==> src/rtl/generador_simbolos_morse.sv <==
// Morse letter keyer: plays up to five dots/dashes from a latched pattern, then a 3-unit letter gap.
// Optional build macro MORSE_CANCELAR_EN adds a 'cancelar' input that aborts a letter in progress.
module generador_simbolos_morse #(
    parameter int DIV_UNIDAD = 24
) (
    input  logic       clk,
    input  logic       reset,
    input  logic       inicio,
    input  logic [4:0] patron,
    input  logic [2:0] longitud,
`ifdef MORSE_CANCELAR_EN
    input  logic       cancelar,
`endif
    output logic       salida,
    output logic       ocupado,
    output logic       fin
);

    typedef enum logic [1:0] {
        REPOSO      = 2'd0,
        MARCA       = 2'd1,
        ESPACIO     = 2'd2,
        PAUSA_LETRA = 2'd3
    } t_estado;

    localparam logic [4:0] DIV_FIN = 5'(DIV_UNIDAD - 1);

    t_estado    r_estado;
    t_estado    w_estado_sig;
    logic [4:0] r_div;
    logic [1:0] r_unidad;
    logic [2:0] r_indice;
    logic [4:0] r_patron;
    logic [2:0] r_longitud;
    logic       r_salida;
    logic       r_ocupado;
    logic       r_fin;

    logic       w_tick;
    logic       w_longitud_ok;
    logic       w_es_raya;
    logic       w_ultimo;
    logic [1:0] w_ultima_unidad;
    logic       w_arranque;
    logic       w_fin_sig;
    logic       w_indice_inc;

    function automatic logic f_bit_patron(input logic [4:0] p, input logic [2:0] i);
        case (i)
            3'd0:    f_bit_patron = p[0];
            3'd1:    f_bit_patron = p[1];
            3'd2:    f_bit_patron = p[2];
            3'd3:    f_bit_patron = p[3];
            3'd4:    f_bit_patron = p[4];
            default: f_bit_patron = 1'b0;
        endcase
    endfunction

    // Index of the last unit of the current mark: dash = 3 units, dot = 1 unit.
    function automatic logic [1:0] f_ultima_unidad(input logic es_raya);
        f_ultima_unidad = es_raya ? 2'd2 : 2'd0;
    endfunction

    assign w_tick          = (r_div == DIV_FIN);
    assign w_longitud_ok   = (longitud != 3'd0) && (longitud <= 3'd5);
    assign w_es_raya       = f_bit_patron(r_patron, r_indice);
    assign w_ultima_unidad = f_ultima_unidad(w_es_raya);
    assign w_ultimo        = (r_indice == (r_longitud - 3'd1));
    assign w_arranque      = (r_estado == REPOSO) && (w_estado_sig == MARCA);

    always_comb begin
        w_estado_sig = r_estado;
        w_fin_sig    = 1'b0;
        w_indice_inc = 1'b0;
        case (r_estado)
            REPOSO: begin
                if (inicio && w_longitud_ok) begin
                    w_estado_sig = MARCA;
                end
            end
            MARCA: begin
                if (w_tick && (r_unidad == w_ultima_unidad)) begin
                    w_estado_sig = w_ultimo ? PAUSA_LETRA : ESPACIO;
                end
            end
            ESPACIO: begin
                if (w_tick) begin
                    w_estado_sig = MARCA;
                    w_indice_inc = 1'b1;
                end
            end
            PAUSA_LETRA: begin
                if (w_tick && (r_unidad == 2'd2)) begin
                    w_estado_sig = REPOSO;
                    w_fin_sig    = 1'b1;
                end
            end
            default: begin
                w_estado_sig = REPOSO;
            end
        endcase
`ifdef MORSE_CANCELAR_EN
        // Abort wins over everything else, and a cancelled letter never pulses fin.
        if (cancelar && (r_estado != REPOSO)) begin
            w_estado_sig = REPOSO;
            w_fin_sig    = 1'b0;
            w_indice_inc = 1'b0;
        end
`endif
    end

    always_ff @(posedge clk or posedge reset) begin
        if (reset) begin
            r_estado  <= REPOSO;
            r_div     <= 5'd0;
            r_unidad  <= 2'd0;
            r_indice  <= 3'd0;
            r_salida  <= 1'b0;
            r_ocupado <= 1'b0;
            r_fin     <= 1'b0;
        end else begin
            r_estado  <= w_estado_sig;
            r_salida  <= (w_estado_sig == MARCA);
            r_ocupado <= (w_estado_sig != REPOSO);
            r_fin     <= w_fin_sig;

            // Timing restarts on every state entry so each unit is exactly DIV_UNIDAD cycles.
            if ((w_estado_sig != r_estado) || (w_estado_sig == REPOSO)) begin
                r_div    <= 5'd0;
                r_unidad <= 2'd0;
            end else if (w_tick) begin
                r_div    <= 5'd0;
                r_unidad <= r_unidad + 2'd1;
            end else begin
                r_div    <= r_div + 5'd1;
            end

            if (w_arranque) begin
                r_indice <= 3'd0;
            end else if (w_indice_inc) begin
                r_indice <= r_indice + 3'd1;
            end
        end
    end

    // Letter data is only captured on acceptance and only read while busy.
    always_ff @(posedge clk) begin
        if (w_arranque) begin
            r_patron   <= patron;
            r_longitud <= longitud;
        end
    end

    assign salida  = r_salida;
    assign ocupado = r_ocupado;
    assign fin     = r_fin;

endmodule

==> config.mk <==
export PLATFORM = asap7
export DESIGN_NAME = generador_simbolos_morse
export DESIGN_NICKNAME = d
export VERILOG_FILES = /design/src/rtl/generador_simbolos_morse.sv
export SDC_FILE = /design/constraint.sdc
export NUM_CORES = 1
export LEC_CHECK = 0
export BUFFER_PORTS_ARGS = -buffer_cell BUFx2_ASAP7_75t_R
export CAP_MARGIN = 10
export CORE_ASPECT_RATIO = 0.7
export CORE_UTILIZATION = 50
export CORNER = TC
export DETAILED_ROUTE_END_ITERATION = 8
export HOLD_SLACK_MARGIN = 5.0
export PLACE_DENSITY = 0.73
export SETUP_SLACK_MARGIN = 20.0
export SYNTH_ARGS = -nofsm -noshare
export SYNTH_HDL_FRONTEND = slang
export SYNTH_SLANG_ARGS = --single-unit
==> constraint.sdc <==
# times in ps, capacitances in fF
create_clock -name clk -period 270 [get_ports clk]
set_input_delay 27 -clock clk [delete_from_list [all_inputs] [get_ports clk]]
set_output_delay 27 -clock clk [all_outputs]
set_load 10 [all_outputs]
# ---- Word-level counts from Yosys, hierarchy flattened
# Index checks and enable logic that the tools add are counted.
dict set report classes {
  n_mux 18
  magnitude_cmp 1
  reduce_logical 13
  n_addsub 4
  n_eq_ne 13
}
# op count
set ops {}
lappend ops {{$mux W2} 7}
lappend ops {{$mux W5} 2}
lappend ops {{$pmux W2 S4} 1}
lappend ops {{$eq A2 B2 Y1 const B} 3}
lappend ops {{$eq A3 B2 Y1 const B} 2}
lappend ops {{$mux W3} 2}
lappend ops {{$reduce_bool A2 Y1} 3}
lappend ops {{$add A5 B1 Y5 const B} 1}
lappend ops {{$eq A5 B5 Y1 const B} 1}
lappend ops {{$logic_and A1 B1 Y1} 5}
lappend ops {{$mux W1} 5}
lappend ops {{$pmux W1 S5} 1}
lappend ops {{$eq A2 B1 Y1 const B} 2}
lappend ops {{$logic_not A2 Y1} 2}
lappend ops {{$add A3 B1 Y3 const B} 1}
lappend ops {{$eq A3 B1 Y1 const B} 1}
lappend ops {{$eq A3 B3 Y1} 1}
lappend ops {{$eq A3 B3 Y1 const B} 1}
lappend ops {{$le A3 B3 Y1 const B} 1}
lappend ops {{$logic_not A3 Y1} 1}
lappend ops {{$reduce_bool A3 Y1} 1}
lappend ops {{$sub A3 B1 Y3 const B} 1}
lappend ops {{$add A2 B1 Y2 const B} 1}
lappend ops {{$eq A2 B2 Y1} 1}
lappend ops {{other kinds (2)} 2}
dict set report totals {
  output_inout_bits 3
  word_cells 58
  ff_bits 23
}

# ---- Longest topological paths before layout
# Gate-level depths: netlist of the first run.
dict set report logic_depth {
  ltp_word 10
  depth_mapped 9
  mapped_depth_nobuf 8
}

# ---- Least setup slack after synthesis of the first run
# Ideal clock, no wire load.
dict set report synth_timing {
  path_type {reg2reg}
  startpoint {register r_div[0]}
  endpoint {register r_indice[2]}
  setup_slack_ps -35.6
  required_ps 251.2
  setup_time_ps 18.8
  stages_incl_launch_ff 7
  synth_period_minus_slack_ps 305.6
  arrival_time_ps 286.8
  cell_sequence {DFFASRHQNx1 OR3x1 OR3x1 OR3x1 OR3x1 XOR2x2 AND2x2}
}
dict set report synth_via {
  elab_chain_len 7
}
# item line
set synth_lines {}
lappend synth_lines {{start: declaration} 30} ;# logic [4:0] r_div;
lappend synth_lines {{start signal: assignment} 135} ;# r_div <= r_div + 5'd1;
lappend synth_lines {{$eq A5 B5 Y1 *} 64} ;# assign w_tick = (r_div == DIV_FIN);
lappend synth_lines {{$logic_and A1 B1 Y1, on equally long branches} {93, 82}}
lappend synth_lines {{$mux W2, on equally long branches} {93, 82}}
lappend synth_lines {{$pmux W2 S4} 75} ;# case (r_estado)
lappend synth_lines {{$eq A2 B1 Y1} 69} ;# assign w_arranque = (r_estado == REPOSO) && (w_estado_sig == MARCA);
lappend synth_lines {{$logic_and A1 B1 Y1} 69}
lappend synth_lines {{$mux W3 / $reduce_bool A2 Y1 (equally long branches)} -}
lappend synth_lines {{end signal: assignment} 141} ;# r_indice <= r_indice + 3'd1;
lappend synth_lines {{end: declaration} 32} ;# logic [2:0] r_indice;
# Every way passes the cells marked *; elsewhere a longest branch is shown, timed or not.
# A chain may end at the register's enable or synchronous reset.

# ---- Final worst setup path of the first run
dict set report layout_timing {
  startpoint {register r_indice[2]}
  endpoint {register r_unidad[0]}
}
dict set report layout_via {
  elab_chain_len 10
}
# item line
set layout_lines {}
lappend layout_lines {{$eq A3 B3 Y1, or another cell as far along} 49} ;# case (i)
lappend layout_lines {{$pmux W1 S5} 49}
lappend layout_lines {{$mux W2} 61} ;# f_ultima_unidad = es_raya ? 2'd2 : 2'd0;
lappend layout_lines {{$eq A2 B2 Y1} 82} ;# if (w_tick && (r_unidad == w_ultima_unidad)) begin
lappend layout_lines {{$logic_and A1 B1 Y1} 82}
lappend layout_lines {{$mux W2 *} 82}
lappend layout_lines {{$pmux W2 S4 *} 75}
lappend layout_lines {{$ne A2 B2 Y1 / $logic_not A2 Y1 (equally long branches)} 128} ;# if ((w_estado_sig != r_estado) || (w_estado_sig == REPOSO)) begin
lappend layout_lines {{$logic_or A1 B1 Y1 *} 128}
lappend layout_lines {{$mux W2 / $reduce_bool A2 Y1 (equally long branches)} -}
lappend layout_lines {{end signal: assignment} 133} ;# r_unidad <= r_unidad + 2'd1;
lappend layout_lines {{end: declaration} 31} ;# logic [1:0] r_unidad;
# Marked as above.

==> results of run 1 <==
==> what timing repair did <==
action	in CTS	in global routing
hold endpoints to repair	21	0
setup buffers	5	3
hold buffers	7	0
setup endpoints to repair	14	14
gates resized for setup	0	1
pin swaps	11	5
==> cell families (layout without fill, tap and decap cells) <==
kind of cell | count (synthesis) | count (layout) | synth area share, %
and+or+nand+nor | 67 | 67 | 33.2
AOI/OAI and AO/OA | 29 | 29 | 14.7
DFF | 23 | 23 | 40.8
buffers and inverters | 23 | 79 | 6.97
xor gates and xnor gates | 5 | 5 | 4.15
other | 1 | 15 | 0.223
==> flip-flops by register name, indices dropped and copies added, names as in the netlist <==
signal,flops
r_patron,5
r_estado,2
r_longitud,3
salida,1
r_indice,3
r_unidad,2
ocupado,1
fin,1
r_div,5
==> cell usage after synthesis, drive strengths merged <==
master      n  area share (%)
OA211       3             1.8
NOR2        9             4.0
OR2         1            0.45
OR4         4             2.1
NOR3        1            0.82
DFFASRHQN  15              29
AND3       19             8.6
AOI21       1            0.59
OAI21       2             1.2
AND4        5             2.7
OR3         6             2.7
XOR2        2             1.6
XNOR2       3             2.5
NAND3       2             1.6
OA21        4             2.1
INV        17             4.1
AND2        5             2.2
DFFHQN      8              12
AOI211      1            0.89
BUF         6             2.9
NAND2      12             5.3
TIEHI       1            0.22
AO21       18             8.2
AND5        3             2.7
==> final timing paths <==
check / start / end / slack (ps) / depth (start not counted)
worst max-delay path: r_indice[2] / r_unidad[0] / -40 / 7
worst min-delay path: patron[4] / r_patron[4] / 6 / 3
worst max register to register: r_indice[2] / r_unidad[0] / -40 / 7
worst min register to register: r_patron[4] / r_patron[4] / 65 / 2
max in group asynchronous: reset / r_unidad[1] / 223 / 3
min in group asynchronous: reset / ocupado / 18 / 3
==> where the power goes <==
group | switching, mW | internal (mW) | total [mW]
sequential | 0 | 0.0769 | 0.0769
combinational | 0.00451 | 0.00342 | 0.00795
clock | 0.0317 | 0.0270 | 0.0588
==> per-layer routing <==
layer / routed length (µm) / up-vias
M1: - / 631
M2: 148 / 819
M3: 179 / 114
M4: 53 / 7
M5: 4 / 0
M6: 0 / 0
M7: 0 / -
==> layout make-up <==
class | instances | area, µm²
clock buffers | 4 | 0.423
fillers | 207 | 12.2
repair buffers | 58 | 4.84
multi-input cells | 101 | 10.2
flip-flops and latches | 23 | 8.02
well taps | 38 | 1.11
inverters | 17 | 0.802
tie cells | 15 | 0.656
==> worst max-delay path, cell delays in order (launching register included) <==
cell,delay (ps)
DFFASRHQNx1,83
BUFx3,29
AO21x1,26
AO21x2,30
NAND2x1,18
OR4x1,21
AND4x2,45
AND5x2,40
==> results.py, run 1 <==
metrics = {
    "route": {
        "routed-via-count": 1571,
        "wl_um": 386,
        "ant_nets": 0,
        "drtPass1Iterations": 2,
        "viasPerCell": 6.14,
        "drt_iter0_drc": 16,
        "wl_per_cell_um": 1.51,
        "drc": 0,
    },
    "sta": {
        "tightest_slew_ps": 132,
        "fin_crit_sh_pct": 115,
        "fmax_mhz": 3230,
        "hold_viol_final": 0,
        "fin_ws_ps": -39.9,
        "fin_skew_ps": 5.02,
        "finalSetupViolations": 14,
        "tns_ps": -392,
        "slew_headroom_pct": 58.7,
        "layout_min_cycle_time_ps": 310,
        "rsz0062_at_grt": "yes",
        "holdWs_ps": 6.37,
        "slew_viol_final": 0,
    },
    "setup_path": {
        "cp.arrival_ps": 343,
        "start_kind": "flip-flop",
        "required_ps": 303,
        "crit_path_max_fanout": 7,
        "critPathKind": "reg -> reg",
        "critical_path.endpoint_type": "flip-flop",
    },
    "floorplanning": {
        "initial_utilization_pct": 51.4,
        "core-area_um2": 38.2,
        "io-pin-count": 14,
        "rows": 19,
        "die_area_um2": 68.8,
        "die_x_um": 9.49,
        "die_h_um": 7.25,
    },
    "placed_design": {
        "port_buffers": 13,
        "dp_cells": 237,
        "post_dp_cell_area_um2": 24.4,
        "pre_cts_ws_ps": -39.2,
        "gp_congestion": 0.523,
        "dp_hpwl_um": 297,
    },
    "clock_tree": {
        "cts_tree": "done",
        "root_buffer": "BUFx2",
        "clock-sinks": 23,
        "cts_buffer_depth": 2,
        "clk_pin_slew_ps": 41,
        "cts-buffers-inserted": 3,
        "htreeDepth": 1,
        "insertion_delay_ps": 50,
    },
    "power": {
        "irDropWorstVdd_mv": 2.73,
        "p_per_area_nw_per_um2": 5510,
        "leakagePower_nw": 28.3,
        "p_total_uw": 144,
    },
    "global_route": {
        "m3_usage_pct": 14.5,
        "grt_use_total_pct": 7.37,
        "grt_pass1_wl_um": 649,
        "first_global_vias": 1473,
        "m2_usage_pct": 18.2,
        "top_usage_layer": "M2",
        "m4_usage_pct": 2.52,
        "grt_max_degree": 16,
        "grt.overflow.total": 0,
    },
    "layout": {
        "nNetsFinal": 230,
        "final_cell_mix": "37 x BUFx3, 23 x BUFx2, 17 x AND3x1, 16 x AO21x1",
        "layout-drive-gt1-share_pct": 39.9,
        "post-route-util_pct": 68.2,
        "area_growth_pct": 32.6,
        "final_area_um2": 26.1,
        "stdcell_count": 256,
        "layout_commonest_cell": "BUFx3",
        "diodes": 0,
    },
    "run": {
        "max_cap_viol_count": 0,
    },
    "hold_path": {
        "hp-class": "in -> reg",
    },
    "yosys": {
        "syn_avg_cell_area_um2": 0.133,
        "synth-seq-cells": 23,
        "synth_cell_types": 34,
        "synth_cells": 148,
        "syn_area_um2": 19.7,
        "seq_area_frac_synth_pct": 40.8,
        "ys.warnings.count": 1,
    },
    "outcome": {
        "violations": "setup timing",
        "status": "finished, violations left",
    },
}
No activity file was read; power rests on OpenSTA's default activity.
==> run 2, diff against run 1 <==
CTS_CLUSTER_SIZE = 30   (was unset)
PLACE_DENSITY = 0.71   (was 0.73)
clock period = 330 ps   (was 270 ps; I/O delays follow)
==> run 2 against run 1 <==
  * The flow now finishes without violations
  * Via count fell by 5.7%
  * Largest power group unchanged
  * Worst setup slack better by 57 ps
  * Critical endpoint is now r_div[2]
  * Clock skew grew 0.46 ps
  * Critical path type unchanged
  * Final cell count is 8.6% lower
  * Register-to-register slack improved by 57 ps
==> results.py, run 2 (synthesis gave the netlist of run 1 again) <==
metrics = {
    "route": {
        "drc": 0,
        "wl_m2_um": 146,
        "viasPerCell": 6.33,
        "wl_per_cell_um": 1.46,
        "wl_m4_um": 41,
        "routed-via-count": 1481,
        "drt_iter0_drc": 27,
        "drtPass1Iterations": 2,
        "wl_m3_um": 150,
        "ant_nets": 0,
        "wl_um": 342,
    },
    "floorplanning": {
        "initial_utilization_pct": 51.4,
        "die_x_um": 9.49,
        "die_h_um": 7.25,
        "die_area_um2": 68.8,
        "io-pin-count": 14,
        "rows": 19,
        "core-area_um2": 38.2,
    },
    "global_route": {
        "m3_usage_pct": 11.7,
        "m2_usage_pct": 16.2,
        "first_global_vias": 1301,
        "grt_max_degree": 16,
        "grt_use_total_pct": 6.42,
        "top_usage_layer": "M2",
        "grt.overflow.total": 0,
        "grt_pass1_wl_um": 558,
        "m4_usage_pct": 2.58,
    },
    "setup_path": {
        "rr_startpoint": "r_indice[2]",
        "r2r_slack_ps": 17,
        "required_ps": 361,
        "slowest_stage": "DFFASRHQNx1",
        "critical_path.endpoint_type": "flip-flop",
        "crit_chain": "XNOR2x1, AND5x1, AO21x2, OR4x1, AO21x1, AND4x2, AND4x1",
        "r2r_end": "r_div[2]",
        "path_buf_inv": 0,
        "r2r_cells": 7,
        "start_kind": "flip-flop",
        "crit_path_max_fanout": 7,
        "crit_family": "simple AND/OR/NAND/NOR gates",
        "cp.arrival_ps": 344,
        "cpPeakStageDelay_ps": 85,
        "critPathKind": "reg -> reg",
    },
    "clock_tree": {
        "cts_tree": "done",
        "clock-sinks": 23,
        "cts_buffer_depth": 2,
        "cts-buffers-inserted": 3,
        "htreeDepth": 1,
        "clk_pin_slew_ps": 40,
        "root_buffer": "BUFx2",
        "insertion_delay_ps": 50,
    },
    "power": {
        "p_sw_uw": 28.1,
        "p_per_area_nw_per_um2": 4380,
        "irDropWorstVdd_mv": 1.65,
        "p_total_uw": 106,
        "seq_power_share_pct": 59.4,
        "leakagePower_nw": 23.9,
        "p_sw_share_pct": 26.5,
        "clkPwrFrac_pct": 34.9,
        "p_int_uw": 77.8,
        "pwr-share-comb_pct": 5.7,
    },
    "layout": {
        "final_cell_mix": "22 x BUFx2, 18 x BUFx3, 16 x AND3x1, 16 x AO21x1",
        "largest_registers": "r_div: 5 flops, r_patron: 5 flops",
        "area_growth_pct": 22.9,
        "layout-drive-gt1-share_pct": 34.2,
        "nNetsFinal": 208,
        "layout_commonest_cell": "BUFx2",
        "final_area_um2": 24.2,
        "diodes": 0,
    },
    "outcome": {
        "status": "complete, no violations",
    },
    "hold_path": {
        "hp-class": "in -> async",
    },
    "sta": {
        "tightest_slew_ps": 127,
        "tns_ps": 0,
        "holdWs_ps": 4.81,
        "fin_ws_ps": 16.6,
        "rsz0062_at_grt": "yes",
        "fin_skew_ps": 5.48,
        "slew_headroom_pct": 60.3,
        "fmax_mhz": 3190,
        "layout_min_cycle_time_ps": 313,
        "slew_viol_final": 0,
        "fin_crit_sh_pct": 95.0,
        "hold_viol_final": 0,
        "finalSetupViolations": 0,
    },
    "placed_design": {
        "post_dp_cell_area_um2": 22.3,
        "pre_cts_ws_ps": 9.87,
        "gp_congestion": 0.562,
        "dp_hpwl_um": 261,
        "port_buffers": 13,
    },
    "run": {
        "max_cap_viol_count": 0,
    },
}
[run 2: changes by cell type in the layout (fill, tap and decap cells not counted)]
cell and delta:
BUFx3 -19, AND3x1 -1, AND3x4 +1, BUFx10 -1, BUFx2 -1, BUFx6f -1, NAND2x1 -1, NAND2x2 +1
[run 2: metrics by stage]
stage                     utilization [%]  instances
after global placement               58.3        213
after global routing                 63.2        234
after detailed placement             58.3        213
after CTS                            61.6        229
after floorplan                         -        162
final                                63.2        234
[run 2: worst reg2reg max path: stages (launching register included)]
cell	delay, ps
DFFASRHQNx1	85
XNOR2x1	32
AND5x1	42
AO21x2	22
OR4x1	18
AO21x1	16
AND4x2	45
AND4x1	37
[run 2: area by class of cell]
type	count	area, µm²
clock buffers	4	0.292
fillers	212	14.1
multi-input cells	101	10.4
repair buffers	36	2.89
flip-flops and latches	23	8.02
inverters	17	0.802
well taps	38	1.11
tie cells	15	0.656
[run 2: how the worst max path moves through the flow]
stage                             end  cells past startpoint         from  slack (ps)
after floorplan           r_indice[2]                      6     r_div[0]          24
after global placement    r_unidad[0]                      7  r_indice[2]          14
after detailed placement  r_unidad[0]                      7  r_indice[2]          10
after CTS                    r_div[2]                      7  r_indice[2]          16
after global routing         r_div[2]                      7  r_indice[2]          11
final                        r_div[2]                      7  r_indice[2]          17
[run 2: power groups by stage]
stage	clock network (mW)	logic (mW)	registers [mW]
6_report	0.0369	0.00607	0.0629
5_1_grt	0.0396	0.00651	0.0629
4_1_cts	0.0374	0.00606	0.0629
3_5_place_dp	0	0.00509	0.0656
3_3_place_gp	0	0.00502	0.0656
2_1_floorplan	0	0.00253	0.0656
[run 2: routing by layer]
metal,part of all wire [%],vias to the layer above
M1,-,586
M2,43,793
M3,44,93
M4,12,9
M5,1.2,0
M6,0,0
M7,0,-
[run 2: repair_timing]
action | in CTS | in global routing
pin swaps | 9 | 14
setup buffers | 7 | 5
endpoints found under the hold margin | 5 | 0
gates resized for setup | 0 | 3
hold buffers | 5 | 0
endpoints found under the setup margin | 8 | 9
==> run 3, diff against run 2 <==
SETUP_SLACK_MARGIN = unset   (was 20.0)
==> run 3 against run 2 <==
  * Clock power is essentially flat
  * Via count shrank 3.6%
  * First-iteration DRC count grew 96%
  * Global-route usage shrank 0.11 points
  * Die area is the same
  * Sequential cell count is the same
  * Cell area shrank 4.3%
  * Register-to-register slack lost 9 ps
  * Clock-buffer cell count is the same
  * Hold slack gained 1.2 ps
  * Largest power group unchanged
  * Highest routed layer unchanged
==> results.py, run 3 (synthesis gave the netlist of run 1 again) <==
metrics = {
    "setup_path": {
        "critPathKind": "reg -> reg",
        "critical_path.endpoint_type": "flip-flop",
        "cp.arrival_ps": 353,
        "rr_startpoint": "r_indice[2]",
        "slowest_stage": "DFFASRHQNx1",
        "start_kind": "flip-flop",
        "worstSetupStartpoint": "r_indice[2]",
        "r2r_end": "r_div[2]",
        "cp-endpoint": "r_div[2]",
        "cpPeakStageDelay_ps": 85,
        "path_buf_inv": 0,
        "crit_family": "simple AND/OR/NAND/NOR gates",
        "r2r_slack_ps": 7,
        "cp.depth": 7,
        "crit_chain": "XNOR2x1, AND5x1, AO21x2, OR4x1, AO21x1, AND4x2, AND4x1",
        "r2r_cells": 7,
        "required_ps": 360,
        "crit_path_max_fanout": 7,
    },
    "placed_design": {
        "post_dp_cell_area_um2": 22.3,
        "pre_cts_ws_ps": 9.87,
        "dp_hpwl_um": 261,
        "gp_congestion": 0.562,
        "port_buffers": 13,
        "dp_cells": 213,
    },
    "route": {
        "wl_m2_um": 137,
        "routed-via-count": 1427,
        "drt_iter0_drc": 53,
        "drtPass1Iterations": 3,
        "ant_nets": 0,
        "wl_um": 329,
        "wl_m3_um": 144,
        "wl_m4_um": 41,
        "viasPerCell": 6.37,
        "wl_per_cell_um": 1.47,
        "drc": 0,
    },
    "power": {
        "leakagePower_nw": 21.5,
        "p_total_uw": 106,
        "irDropWorstVdd_mv": 1.61,
        "p_per_area_nw_per_um2": 4570,
    },
    "layout": {
        "fill_cells": 221,
        "diodes": 0,
        "regArea_um2": 8.02,
        "final_area_um2": 23.1,
        "final_cell_mix": "22 x BUFx2, 17 x AND3x1, 16 x AO21x1",
        "multiInputGateArea_um2": 10.2,
        "area_growth_pct": 17.6,
        "largest_registers": "r_div: 5 flops, r_patron: 5 flops",
        "post-route-util_pct": 60.5,
        "layout_commonest_cell": "BUFx2",
        "stdcell_count": 224,
        "nNetsFinal": 198,
        "layout-drive-gt1-share_pct": 29.6,
    },
    "sta": {
        "fin_crit_sh_pct": 97.8,
        "slew_headroom_pct": 60.2,
        "holdWs_ps": 5.97,
        "tightest_slew_ps": 127,
        "slew_viol_final": 0,
        "tns_ps": 0,
        "rsz0062_at_grt": "no",
        "fin_ws_ps": 7.41,
        "hold_viol_final": 0,
        "fmax_mhz": 3100,
        "layout_min_cycle_time_ps": 323,
        "fin_skew_ps": 5.59,
        "finalSetupViolations": 0,
    },
    "floorplanning": {
        "rows": 19,
        "io-pin-count": 14,
        "die_x_um": 9.49,
        "die_area_um2": 68.8,
        "die_h_um": 7.25,
        "core-area_um2": 38.2,
        "initial_utilization_pct": 51.4,
    },
    "clock_tree": {
        "cts_buffer_depth": 2,
        "cts-buffers-inserted": 3,
        "insertion_delay_ps": 49,
        "clock-sinks": 23,
        "htreeDepth": 1,
        "ctsResizeCount": 0,
        "clk_pin_slew_ps": 40,
        "root_buffer": "BUFx2",
        "cts_tree": "done",
    },
    "global_route": {
        "first_global_vias": 1272,
        "grt.overflow.total": 0,
        "grt_use_total_pct": 6.31,
        "grt_max_degree": 16,
        "grt_pass1_wl_um": 550,
    },
    "hold_path": {
        "hp-class": "in -> async",
    },
    "run": {
        "max_cap_viol_count": 0,
    },
    "outcome": {
        "status": "complete, no violations",
    },
}
[run 3: cell count changes in the layout (fill, tap and decap cells not counted), sizes merged]
| cell | previous run | this run |
|---|---|---|
| BUF | 40 | 30 |
[run 3: cell type report]
| cell class | instances | area share [%] |
|---|---|---|
| sequential | 23 | 34.7 |
| clock buffer | 4 | 1.26 |
| timing repair buffer | 26 | 8.71 |
| tap | 38 | 4.79 |
| multi-input combinational | 101 | 44.2 |
| tie | 15 | 2.84 |
| inverter | 17 | 3.47 |
[run 3: report_power, final]
group	internal [mW]	switching [mW]	leakage [nW]
Clock	0.0124	0.0242	0.273
Combinational	0.00250	0.00356	17.0
Sequential	0.0629	0	4.18
[run 3: worst min path at each step]
stage	startpoint	to	slack, ps
after floorplan	longitud[2]	r_longitud[2]	41
after global placement	patron[1]	r_patron[1]	58
after detailed placement	patron[1]	r_patron[1]	58
final	reset	ocupado	6
after global routing	longitud[0]	r_longitud[0]	10
after CTS	reset	ocupado	8
[run 3: repair_timing]
action                                 CTS  global route
setup endpoints to repair                0             2
endpoints found under the hold margin    5             0
hold buffers                             5             0
setup buffers                            0             2
[run 3: routing by layer]
layer	part of all wire (%)	vias up	track usage (%)
M3	44	87	11.4
M1	-	566	-
M4	12	9	2.58
M7	0	-	0
M2	42	765	15.9
M5	1.5	0	0.979
M6	0	0	0
